==> src/rtl/fifo_pkg.sv <==
// Shared definitions for the single-clock parametrised FIFO family.
package fifo_pkg;

  localparam int DEF_DATA_LEN   = 16;
  localparam int DEF_FIFO_DEPTH = 16;

  // Error class of the most recent request, used for reporting in benches.
  typedef enum logic [1:0] {
    FIFO_OK,
    FIFO_OVF,
    FIFO_UDF
  } fifo_err_e;

  // Width needed to hold an occupancy value in 0..depth inclusive.
  function automatic int cnt_width(input int depth);
    return $clog2(depth + 1);
  endfunction

endpackage

==> src/rtl/fifo_wrap_ptr.sv <==
// Modulo-DEPTH binary pointer: counts 0..DEPTH-1 and wraps, so any depth
// (including non-power-of-two) can be addressed without pointer aliasing.
module fifo_wrap_ptr #(
  parameter int DEPTH   = 16,
  parameter int PTR_LEN = 4
) (
  input  logic               clk,
  input  logic               reset_n,
  input  logic               clear,
  input  logic               en,
  output logic [PTR_LEN-1:0] ptr
);

  // Advance on enable, wrapping at DEPTH-1; a flush returns the pointer to 0.
  always_ff @(posedge clk or negedge reset_n) begin
    if (!reset_n) begin
      ptr <= '0;
    end else if (clear) begin
      ptr <= '0;
    end else if (en) begin
      if (ptr == PTR_LEN'(DEPTH - 1)) begin
        ptr <= '0;
      end else begin
        ptr <= ptr + PTR_LEN'(1);
      end
    end
  end

endmodule

==> src/rtl/sync_fifo_param.sv <==
// Single-clock FIFO with occupancy count, almost-full/almost-empty thresholds,
// synchronous flush and sticky overflow/underflow flags.
// Define SYNC_FIFO_FWFT_EN for first-word-fall-through output; otherwise
// data_out is a registered read valid the cycle after an accepted rd_en.
import fifo_pkg::*;

module sync_fifo_param #(
  parameter int DATA_LEN      = DEF_DATA_LEN,
  parameter int FIFO_DEPTH    = DEF_FIFO_DEPTH,
  parameter int AFULL_THRESH  = FIFO_DEPTH - 2,
  parameter int AEMPTY_THRESH = 2,
  parameter int CNT_LEN       = cnt_width(FIFO_DEPTH)
) (
  input  logic                clk,
  input  logic                reset_n,
  input  logic                clear,
  input  logic [DATA_LEN-1:0] data_in,
  input  logic                wrt_en,
  output logic                wrt_full,
  output logic                almost_full,
  output logic [DATA_LEN-1:0] data_out,
  input  logic                rd_en,
  output logic                rd_empty,
  output logic                almost_empty,
  output logic [CNT_LEN-1:0]  count,
  output logic                overflow,
  output logic                underflow
);

  localparam int PTR_LEN = (FIFO_DEPTH > 1) ? $clog2(FIFO_DEPTH) : 1;

  logic [DATA_LEN-1:0] mem [FIFO_DEPTH];
  logic [PTR_LEN-1:0]  wr_ptr;
  logic [PTR_LEN-1:0]  rd_ptr;
  logic                rd_acc;
  logic                wr_acc;
  logic                ovf_evt;
  logic                udf_evt;
  logic [CNT_LEN-1:0]  count_next;

  // Accept decisions: empty blocks reads, full blocks writes unless a read
  // frees a slot in the same cycle; a flush swallows every request silently.
  always_comb begin
    rd_acc  = 1'b0;
    wr_acc  = 1'b0;
    ovf_evt = 1'b0;
    udf_evt = 1'b0;
    if (!clear) begin
      rd_acc  = rd_en & ~rd_empty;
      wr_acc  = wrt_en & (~wrt_full | rd_acc);
      ovf_evt = wrt_en & ~wr_acc;
      udf_evt = rd_en & ~rd_acc;
    end
  end

  // Next occupancy; every status flag is derived from it so they line up with count.
  always_comb begin
    count_next = count;
    if (clear) begin
      count_next = '0;
    end else if (wr_acc && !rd_acc) begin
      count_next = count + CNT_LEN'(1);
    end else if (rd_acc && !wr_acc) begin
      count_next = count - CNT_LEN'(1);
    end
  end

  fifo_wrap_ptr #(
    .DEPTH   (FIFO_DEPTH),
    .PTR_LEN (PTR_LEN)
  ) u_wr_ptr (
    .clk     (clk),
    .reset_n (reset_n),
    .clear   (clear),
    .en      (wr_acc),
    .ptr     (wr_ptr)
  );

  fifo_wrap_ptr #(
    .DEPTH   (FIFO_DEPTH),
    .PTR_LEN (PTR_LEN)
  ) u_rd_ptr (
    .clk     (clk),
    .reset_n (reset_n),
    .clear   (clear),
    .en      (rd_acc),
    .ptr     (rd_ptr)
  );

  // Storage array; contents are intentionally left unreset.
  always_ff @(posedge clk) begin
    if (wr_acc) begin
      mem[wr_ptr] <= data_in;
    end
  end

  // Occupancy and registered status flags.
  always_ff @(posedge clk or negedge reset_n) begin
    if (!reset_n) begin
      count        <= '0;
      wrt_full     <= 1'b0;
      almost_full  <= 1'b0;
      rd_empty     <= 1'b1;
      almost_empty <= 1'b1;
    end else begin
      count        <= count_next;
      wrt_full     <= (int'(count_next) == FIFO_DEPTH);
      almost_full  <= (int'(count_next) >= AFULL_THRESH);
      rd_empty     <= (count_next == '0);
      almost_empty <= (int'(count_next) <= AEMPTY_THRESH);
    end
  end

  // Sticky error flags, only cleared by reset.
  always_ff @(posedge clk or negedge reset_n) begin
    if (!reset_n) begin
      overflow  <= 1'b0;
      underflow <= 1'b0;
    end else begin
      if (ovf_evt) begin
        overflow <= 1'b1;
      end
      if (udf_evt) begin
        underflow <= 1'b1;
      end
    end
  end

`ifdef SYNC_FIFO_FWFT_EN
  // Head word is presented combinationally; rd_en only pops it.
  assign data_out = mem[rd_ptr];
`else
  // Registered read: capture the head word on an accepted read, hold otherwise.
  always_ff @(posedge clk or negedge reset_n) begin
    if (!reset_n) begin
      data_out <= '0;
    end else if (rd_acc) begin
      data_out <= mem[rd_ptr];
    end
  end
`endif

endmodule
==> config.mk <==
export PLATFORM = ihp-sg13g2
export DESIGN_NAME = sync_fifo_param
export DESIGN_NICKNAME = d
export VERILOG_FILES = /design/src/rtl/fifo_pkg.sv /design/src/rtl/fifo_wrap_ptr.sv /design/src/rtl/sync_fifo_param.sv
export SDC_FILE = /design/constraint.sdc
export NUM_CORES = 1
export LEC_CHECK = 0
export ABC_CLOCK_PERIOD_IN_PS = 3700
export BUFFER_PORTS_ARGS = -buffer_cell sg13g2_buf_2
export CAP_MARGIN = 5
export CORE_MARGIN = 22
export CORE_UTILIZATION = 55
export DETAILED_ROUTE_END_ITERATION = 8
export PLACE_DENSITY = 0.84
export REMOVE_ABC_BUFFERS = 1
export SLEW_MARGIN = 20
export SYNTH_ARGS = -nofsm -noshare
export SYNTH_HDL_FRONTEND = slang
export SYNTH_SLANG_ARGS = --single-unit
==> constraint.sdc <==
create_clock -name clk -period 3.7 [get_ports clk]
set_input_delay 0.74 -clock clk [delete_from_list [all_inputs] [get_ports clk]]
set_output_delay 0.74 -clock clk [all_outputs]
set_load 0.02 [all_outputs]
==> results of run 1 <==
==> critical path: stages <==
cell and delay [ps]:
buf_2 90, buf_1 160, nand3b_1 390, nor2_1 410, buf_1 280, o21ai_1 140, o21ai_1 140
==> cells by family after synthesis <==
kind of cell	Yosys count	synth area share
AOI/OAI and AO/OA	82	0.0333
xor gates and xnor gates	11	0.00640
buffers and inverters	121	0.0553
DFF	291	0.571
muxes	329	0.279
other	1	0.000291
and+or+nand+nor	151	0.0539
==> synthesized netlist by cell type, types with 2 or more instances <==
cell type / n / area share
a21o_1: 3 / 0.0015
a21oi_1: 2 / 0.00073
a21oi_2: 3 / 0.0017
a221oi_1: 3 / 0.0017
a22oi_1: 25 / 0.011
and2_1: 5 / 0.0018
buf_1: 51 / 0.015
buf_2: 12 / 0.0044
buf_4: 22 / 0.013
buf_8: 19 / 0.018
dfrbpq_1: 291 / 0.57
inv_1: 16 / 0.0035
mux2_1: 279 / 0.20
mux4_1: 50 / 0.076
nand2_1: 14 / 0.0041
nand2b_1: 31 / 0.011
nand3_1: 15 / 0.0055
nand4_1: 5 / 0.0022
nor2_1: 43 / 0.013
nor2b_1: 4 / 0.0015
nor3_1: 13 / 0.0047
nor4_1: 3 / 0.0013
o21ai_1: 46 / 0.017
or2_1: 4 / 0.0015
or3_1: 5 / 0.0025
xnor2_1: 9 / 0.0052
xor2_1: 2 / 0.0012
==> worst paths after layout <==
check,cells after the start,startpoint,slack [ps],end
worst min register to register,1,underflow$_DFFE_PN0P_,280,underflow$_DFFE_PN0P_
max in group asynchronous,4,reset_n,2190,data_out[2]$_DFFE_PN0P_
worst max-delay path,7,clear,1500,data_out[13]$_DFFE_PN0P_
worst max register to register,7,u_rd_ptr.ptr[1]$_DFFE_PN0P_,1720,data_out[13]$_DFFE_PN0P_
min in group asynchronous,1,reset_n,700,data_out[7]$_DFFE_PN0P_
worst min-delay path,1,underflow$_DFFE_PN0P_,280,underflow$_DFFE_PN0P_
==> flip-flops by register name, indices dropped and copies added (netlist names) <==
register / count
u_wr_ptr.ptr: 4
overflow: 1
count: 5
mem: 256
wrt_full: 1
rd_empty: 1
underflow: 1
almost_empty: 1
u_rd_ptr.ptr: 4
almost_full: 1
data_out: 16
==> layout by cell type, fill, tap and decap left out, types with 4 or more instances in the layout <==
master	instances
buf_2	47
nor2b_1	4
mux2_1	279
nand4_1	5
nand2_1	14
a22oi_1	25
and2_1	5
nor3_1	13
buf_16	41
nand3_1	15
dfrbpq_1	291
buf_8	9
inv_1	16
buf_1	114
mux4_1	50
or3_1	5
nand2b_1	31
or2_1	4
o21ai_1	46
tiehi	256
xnor2_1	9
nor2_1	43
==> layout make-up <==
| cell class | instances | area share |
|---|---|---|
| multi-input combinational | 573 | 0.323 |
| sequential | 291 | 0.494 |
| tie | 256 | 0.0644 |
| timing repair buffer | 161 | 0.0435 |
| clock buffer | 50 | 0.0719 |
| inverter | 16 | 0.00302 |
==> report_power, final <==
group          switching [mW]  internal, mW
logic                   0.353         0.446
registers               0.169          4.82
clock network           0.907          1.78
total                    1.43          7.04
==> layer usage <==
metal,wire length [um],vias up,global-route usage
Metal3,19300,183,0.139
Metal4,1230,2,0.00159
Metal1,-,4278,-
Metal5,12,-,0
Metal2,22800,3830,0.216
==> per-stage QoR <==
step / util / hold WS [ps]
final: 0.641 / 279
after detailed placement: 0.594 / 275
after global routing: 0.641 / 296
after CTS: 0.641 / 282
after floorplan: - / 297
after global placement: 0.594 / 271
==> flow_summary.json, run 1 <==
{
  "grt-ovfl-total": 0,
  "antenna_found_initial": 0,
  "fp-row-count": 56,
  "cts_resized": 0,
  "place_area_mm2": 0.0268,
  "initial_core_util": 0.554,
  "root_buffer": "buf_8",
  "final_antenna_net_count": 0,
  "power.leakage_nw": 1220,
  "pre_cts_slack_ps": 1190,
  "instances_no_fill": 1347,
  "fanout_violations": 0,
  "cp.arrival_ps": 2360,
  "wl_um": 43400,
  "n_antenna_cell": 0,
  "routed_via_density": 6.16,
  "tightest_slew_ps": 559,
  "powerDensity_mw_per_mm2": 294,
  "ys_seq_elements": 291,
  "drive_gt1_frac": 0.0780,
  "die_area_mm2": 0.0660,
  "design_area_mm2": 0.0288,
  "ir_worst_vdd_mv": 7.43,
  "cts_max_path_buffers": 3,
  "seqCellArea_mm2": 0.0143,
  "clkLatencyLatePin_ps": 310,
  "post-route-period-util": 0.595,
  "syn_inst": 986,
  "avgSynthCellArea_um2": 25.3,
  "numCtsBuffers": 46,
  "hold_viol": 0,
  "cp-start-kind": "primary input",
  "dp_hpwl_um": 31900,
  "drt-initial-drc-count": 406,
  "place.gp.congestion": 0.482,
  "drv_slew": 0,
  "post-cts-setup-buffers": 0,
  "top_level_ports": 48,
  "n_fill_cell": 1981,
  "timing.fmax_mhz": 454,
  "ys_types": 38,
  "nNetsFinal": 1366,
  "drt_first_pass_iters": 4,
  "yosysWarnings": 1,
  "cts.clk_slew.worst_paths_ps": 20,
  "fin_ws_ps": 1500,
  "slew_headroom": 0.777,
  "clock_skew_ps": 4.48,
  "clock-sinks": 291,
  "grt.total_usage": 0.0872,
  "required_ps": 3860,
  "setup_viol": 0,
  "hold_path.class": "register to register",
  "multiInputGateArea_mm2": 0.00930,
  "port_buffers": 47,
  "area_growth_pct": 15.6,
  "cts_max_level": 3,
  "die_h_um": 257,
  "wire_per_inst_um": 32.2,
  "fin_setup_tns_ps": 0,
  "period_minus_slack_ps": 2200,
  "cp_max_fo": 8,
  "cp-end-kind": "register",
  "tritoncts": "built",
  "synth_ff_type": "dfrbpq_1",
  "p_total_mw": 8.47,
  "hold_buffers": 0,
  "grt_pass1_vias": 8958,
  "coreArea_mm2": 0.0450,
  "dp_cells": 1297,
  "grt_max_degree": 9,
  "crit_type": "primary input to register",
  "seq_area_frac_synth": 0.571,
  "grt_pass1_wl_um": 66100,
  "drc_errors": 0,
  "syn_area_mm2": 0.0249,
  "outcome": "finished clean",
  "timing.max_cap.violations": 0,
  "die_w_um": 257,
  "vias": 8293,
  "n_tap_cell": 0,
  "rsz0062_at_grt": "false"
}
Power figures use the tool's default switching activity.
==> run 2: changes to the inputs <==
ABC_CLOCK_PERIOD_IN_PS = 2250   (was 3700)
clock period = 2.25 ns   (was 3.7 ns; I/O delays follow)
==> flow_summary.json, run 2 (synthesis gave the netlist of run 1 again) <==
{
  "outcome": "finished clean",
  "die_w_um": 257,
  "wl_metal2_um": 23300,
  "post-route-period-util": 0.734,
  "drt_first_pass_iters": 4,
  "top_level_ports": 48,
  "grt_pass1_vias": 9044,
  "die_area_mm2": 0.0660,
  "clock-sinks": 291,
  "cts_max_path_buffers": 3,
  "root_buffer": "buf_8",
  "drt-initial-drc-count": 446,
  "final_antenna_net_count": 0,
  "grt-ovfl-total": 0,
  "die_h_um": 257,
  "crit_type": "register to register",
  "rsz0062_at_grt": "false",
  "grt_max_degree": 9,
  "r2r_cells": 6,
  "worstReg2RegStart": "rd_empty$_DFF_PN1_",
  "critPathMaxStageDelay_ps": 310,
  "routed_via_density": 6.16,
  "cts_max_level": 3,
  "n_tap_cell": 0,
  "numCtsBuffers": 46,
  "n_fill_cell": 1988,
  "setup.worst_path.end": "mem[1][7]$_DFFE_PP_",
  "design_area_mm2": 0.0290,
  "nNetsFinal": 1385,
  "wl_um": 44000,
  "mostFrequentLayoutCells": "291 x dfrbpq_1, 279 x mux2_1, 256 x tiehi",
  "tritoncts": "built",
  "clock_skew_ps": 6.34,
  "ir_worst_vdd_mv": 5.55,
  "powerDensity_mw_per_mm2": 480,
  "utilization": 0.645,
  "largest_registers": "mem: 256 flops, data_out: 16 flops, count: 5 flops",
  "drv_slew": 0,
  "vias": 8411,
  "crit_chain": "nand2_2, a21o_1, or4_1, nand2b_1, buf_1, mux2_1",
  "antenna_found_initial": 0,
  "n_antenna_cell": 0,
  "area_growth_pct": 16.3,
  "wl_metal3_um": 19500,
  "drc_errors": 0,
  "worstSetupStartpoint": "rd_empty$_DFF_PN1_",
  "coreArea_mm2": 0.0450,
  "wire_per_inst_um": 32.2,
  "cp-start-kind": "register",
  "fanout_violations": 0,
  "cp_slowest_cell": "nand2b_1",
  "place.gp.congestion": 0.481,
  "grt_pass1_wl_um": 67400,
  "r2r_slack_ps": 600,
  "tightest_slew_ps": 371,
  "p_total_mw": 13.9,
  "required_ps": 2430,
  "multiInputGateArea_mm2": 0.00930,
  "drive_gt1_frac": 0.0871,
  "period_minus_slack_ps": 1650,
  "fp-row-count": 56,
  "cts_resized": 0,
  "hold_viol": 0,
  "hold_path.class": "register to register",
  "slew_headroom": 0.852,
  "largest_register_ffs": 256,
  "seqCellArea_mm2": 0.0143,
  "cp.arrival_ps": 1840,
  "final_common_cell": "dfrbpq_1",
  "dr_wl_metal4_um": 1120,
  "cp-end-kind": "register",
  "initial_core_util": 0.554,
  "grt.total_usage": 0.0885,
  "setup_viol": 0,
  "cts.clk_slew.worst_paths_ps": 30,
  "dp_hpwl_um": 32300,
  "timing.fmax_mhz": 605,
  "power.leakage_nw": 1210,
  "hold_buffers": 0,
  "top_register": "mem",
  "timing.max_cap.violations": 0,
  "timing.rr.end": "mem[1][7]$_DFFE_PP_",
  "port_buffers": 47,
  "fin_setup_tns_ps": 0,
  "place_area_mm2": 0.0269,
  "clkLatencyLatePin_ps": 300,
  "post-cts-setup-buffers": 0,
  "cp_max_fo": 8
}
[run 2: cell count changes in the layout (fill, tap and decap cells not counted), sizes merged]
cell  before  now
buf      211  230
[run 2: worst min-delay path by stage]
stage                                from                       end  depth (start not counted)
floorplan           mem[11][14]$_DFFE_PP_     mem[11][14]$_DFFE_PP_                          1
global placement    underflow$_DFFE_PN0P_     underflow$_DFFE_PN0P_                          1
detailed placement  underflow$_DFFE_PN0P_     underflow$_DFFE_PN0P_                          1
CTS                 underflow$_DFFE_PN0P_     underflow$_DFFE_PN0P_                          1
global route                      reset_n  data_out[12]$_DFFE_PN0P_                          1
finish              underflow$_DFFE_PN0P_     underflow$_DFFE_PN0P_                          1
[run 2: stage by stage]
step                setup slack [ps]  cells  hold WS (ps)
global placement                 418   1316           273
floorplan                       -270   1136           297
finish                           598   1366           284
global route                     498   1366           297
CTS                              599   1366           289
detailed placement               400   1316           281
[run 2: area by class of cell]
type / count / area share
Sequential cell: 291 / 0.491
Tie cell: 256 / 0.0640
Clock buffer: 50 / 0.0714
Timing Repair Buffer: 180 / 0.0495
Inverter: 16 / 0.00300
Multi-Input combinational cell: 573 / 0.321
[run 2: power by group]
part           total (mW)  internal, mW  switching, mW
sequential           8.20          7.92          0.279
clock                4.42          2.93           1.49
combinational        1.32         0.738          0.580
[run 2: routing by layer]
| metal | part of all wire | global-route usage | up-vias |
|---|---|---|---|
| Metal2 | 0.53 | 0.220 | 3901 |
| Metal5 | 0.00025 | 0 | - |
| Metal1 | - | - | 4332 |
| Metal3 | 0.44 | 0.142 | 176 |
| Metal4 | 0.026 | 0.00133 | 2 |
[run 2: critical path, delay by kind of cell (launching register included)]
| family | cells | cell delay (ps) |
|---|---|---|
| AOI/OAI and AO/OA | 1 | 160 |
| buffers and inverters | 1 | 280 |
| DFF | 1 | 280 |
| muxes | 1 | 190 |
| and+or+nand+nor | 3 | 620 |
==> run 3: changes to the inputs <==
ABC_AREA = 1   (was not set)
ABC_CLOCK_PERIOD_IN_PS = 1600   (was 2250)
clock period = 1.6 ns   (was 2.25 ns; I/O delays follow)
==> flow_summary.json, run 3 <==
{
  "outcome": "finished clean",
  "grt_pass1_vias": 11600,
  "fin_setup_tns_ps": 0,
  "worstSetupStartpoint": "u_rd_ptr.ptr[1]$_DFFE_PN0P_",
  "post-cts-setup-buffers": 0,
  "yosysWarnings": 1,
  "period_minus_slack_ps": 1480,
  "die_area_mm2": 0.0664,
  "required_ps": 1780,
  "seq_area_frac_synth": 0.568,
  "antenna_found_initial": 0,
  "avgSynthCellArea_um2": 16.0,
  "place.gp.congestion": 0.484,
  "grt-ovfl-total": 0,
  "path_delay_family": "buffers and inverters",
  "powerDensity_mw_per_mm2": 647,
  "design_area_mm2": 0.0300,
  "fin_hold_ws_ps": 189,
  "fin_ws_ps": 124,
  "dp_hpwl_um": 37800,
  "crit_cells": 9,
  "drc_errors": 0,
  "grt.total_usage": 0.101,
  "cp_max_fo": 8,
  "synth_top_area_share": 0.568,
  "synth_most_common_cell": "nand2_1",
  "clkLatencyLatePin_ps": 310,
  "top_level_ports": 48,
  "cts_max_path_buffers": 3,
  "vias": 12000,
  "top_register": "mem",
  "grt_max_degree": 9,
  "synth_ff_type": "dfrbpq_1",
  "p_total_mw": 19.4,
  "timing.rr.end": "data_out[4]$_DFFE_PN0P_",
  "cp_slowest_cell": "dfrbpq_1",
  "tritoncts": "built",
  "ys_top_cells_by_area": "dfrbpq_1 57%, o21ai_1 12%, nand2_1 10%",
  "p_sw_mw": 3.61,
  "drt_first_pass_iters": 5,
  "final_antenna_net_count": 0,
  "worstReg2RegStart": "u_rd_ptr.ptr[1]$_DFFE_PN0P_",
  "hold_path.class": "primary input to register",
  "ys_seq_elements": 291,
  "hold_viol": 0,
  "ys_types": 26,
  "post-route-period-util": 0.923,
  "routed_via_density": 5.98,
  "cts.clk_slew.worst_paths_ps": 30,
  "n_fill_cell": 2166,
  "timing.fmax_mhz": 677,
  "largest_register_ffs": 256,
  "slew_headroom": 0.888,
  "cp-start-kind": "register",
  "numCtsBuffers": 46,
  "switching_share": 0.186,
  "cts_max_level": 3,
  "port_buffers": 47,
  "wire_per_inst_um": 25.5,
  "die_w_um": 258,
  "die_h_um": 258,
  "setup.worst_path.end": "data_out[4]$_DFFE_PN0P_",
  "mostFrequentLayoutCells": "362 x nand2_1, 327 x o21ai_1, 291 x dfrbpq_1",
  "fp-row-count": 56,
  "syn_area_mm2": 0.0251,
  "wl_um": 51300,
  "fanout_violations": 0,
  "p_seq_frac": 0.578,
  "crit_chain": "inv_1, nand2_1, buf_2, buf_1, a21oi_1, o21ai_1, nand4_1, nand3_1, nor2b_1",
  "rsz0062_at_grt": "false",
  "pwr-share-comb": 0.097,
  "synth_common_cells": "362 x nand2_1, 327 x o21ai_1, 291 x dfrbpq_1, 91 x inv_1, 88 x a21oi_1",
  "p_int_mw": 15.8,
  "n_tap_cell": 0,
  "drv_slew": 0,
  "n_antenna_cell": 0,
  "tightest_slew_ps": 282,
  "critPathMaxStageDelay_ps": 260,
  "power.leakage_nw": 1130,
  "place_area_mm2": 0.0279,
  "cp-end-kind": "register",
  "ir_worst_vdd_mv": 20.2,
  "cp.arrival_ps": 1660,
  "critPathBufInv": 3,
  "drive_gt1_frac": 0.0881,
  "grt_pass1_wl_um": 79000,
  "nNetsFinal": 2028,
  "coreArea_mm2": 0.0451,
  "final_common_cell": "nand2_1",
  "syn_inst": 1566,
  "r2r_cells": 9,
  "clock-sinks": 291,
  "r2r_slack_ps": 120,
  "largest_registers": "mem: 256 flops, data_out: 16 flops, count: 5 flops",
  "timing.max_cap.violations": 0,
  "pre_cts_slack_ps": 26.6,
  "root_buffer": "buf_8",
  "setup_viol": 0,
  "yosysTopAreaCell": "dfrbpq_1",
  "initial_core_util": 0.556,
  "clkPwrFrac": 0.325,
  "crit_type": "register to register",
  "clock_skew_ps": 7.87,
  "drt-initial-drc-count": 608,
  "area_growth_pct": 19.4
}
## run 3: cell count changes in the layout (fill, tap and decap cells not counted), sizes merged, moves of 34 or more
| cell | before | now |
|---|---|---|
| mux4 | 50 | 0 |
| o21ai | 46 | 327 |
| buf | 230 | 322 |
| nand3 | 15 | 83 |
| a21oi | 5 | 88 |
| inv | 16 | 96 |
| mux2 | 279 | 0 |
| nand2 | 15 | 369 |
| nor2b | 5 | 39 |
## run 3: worst min-delay path by stage
stage                    startpoint                   end  slack (ps)  cells after the start
2_1_floorplan  mem[0][12]$_DFFE_PP_  mem[0][12]$_DFFE_PP_         270                      2
3_3_place_gp   overflow$_DFFE_PN0P_  overflow$_DFFE_PN0P_         270                      1
3_5_place_dp   mem[8][10]$_DFFE_PP_  mem[8][10]$_DFFE_PP_         280                      2
4_1_cts                       clear    count[1]$_DFF_PN0_         160                      2
5_1_grt                       clear    count[1]$_DFF_PN0_         160                      2
6_report                      clear    count[1]$_DFF_PN0_         190                      2
## run 3: routing by layer
metal	part of all wire	track usage	wire, um	up-vias
Metal5	0.00060	0	31	-
Metal1	-	-	-	6032
Metal4	0.058	0.00391	2970	2
Metal2	0.50	0.251	25600	5494
Metal3	0.44	0.158	22700	484
## run 3: power groups by stage
stage / clock (mW) / sequential [mW] / combinational, mW
after floorplan: 0 / 11.3 / 1.05
after global placement: 0 / 11.3 / 1.77
after detailed placement: 0 / 11.3 / 1.84
after CTS: 6.28 / 11.2 / 1.87
after global routing: 6.53 / 11.3 / 2.09
final: 6.29 / 11.2 / 1.88
## run 3: cell type report
class	instances	area, um2	area share
tie	256	1860	0.0620
inverter	96	532	0.0177
sequential	291	14300	0.476
timing repair buffer	272	2360	0.0789
multi-input combinational	1044	8870	0.296
clock buffer	50	2070	0.0692
## run 3: timing repair
action                     in CTS  in global routing
setup endpoints to repair       0                  2
gates resized for setup         0                  2
hold buffers                    0                  0
## run 3: stage by stage
step	util	cells
after floorplan	-	1687
after global placement	0.618	1959
after detailed placement	0.618	1959
after CTS	0.664	2009
after global routing	0.664	2009
final	0.664	2009
## run 3: kinds of logic (layout without fill, tap and decap cells)
family | after synthesis | count (layout) | synth area share
other cells | 1 | 256 | 0.000289
simple gates | 615 | 615 | 0.197
compound gates | 429 | 429 | 0.156
flops | 291 | 291 | 0.568
buf+inv | 230 | 418 | 0.0779
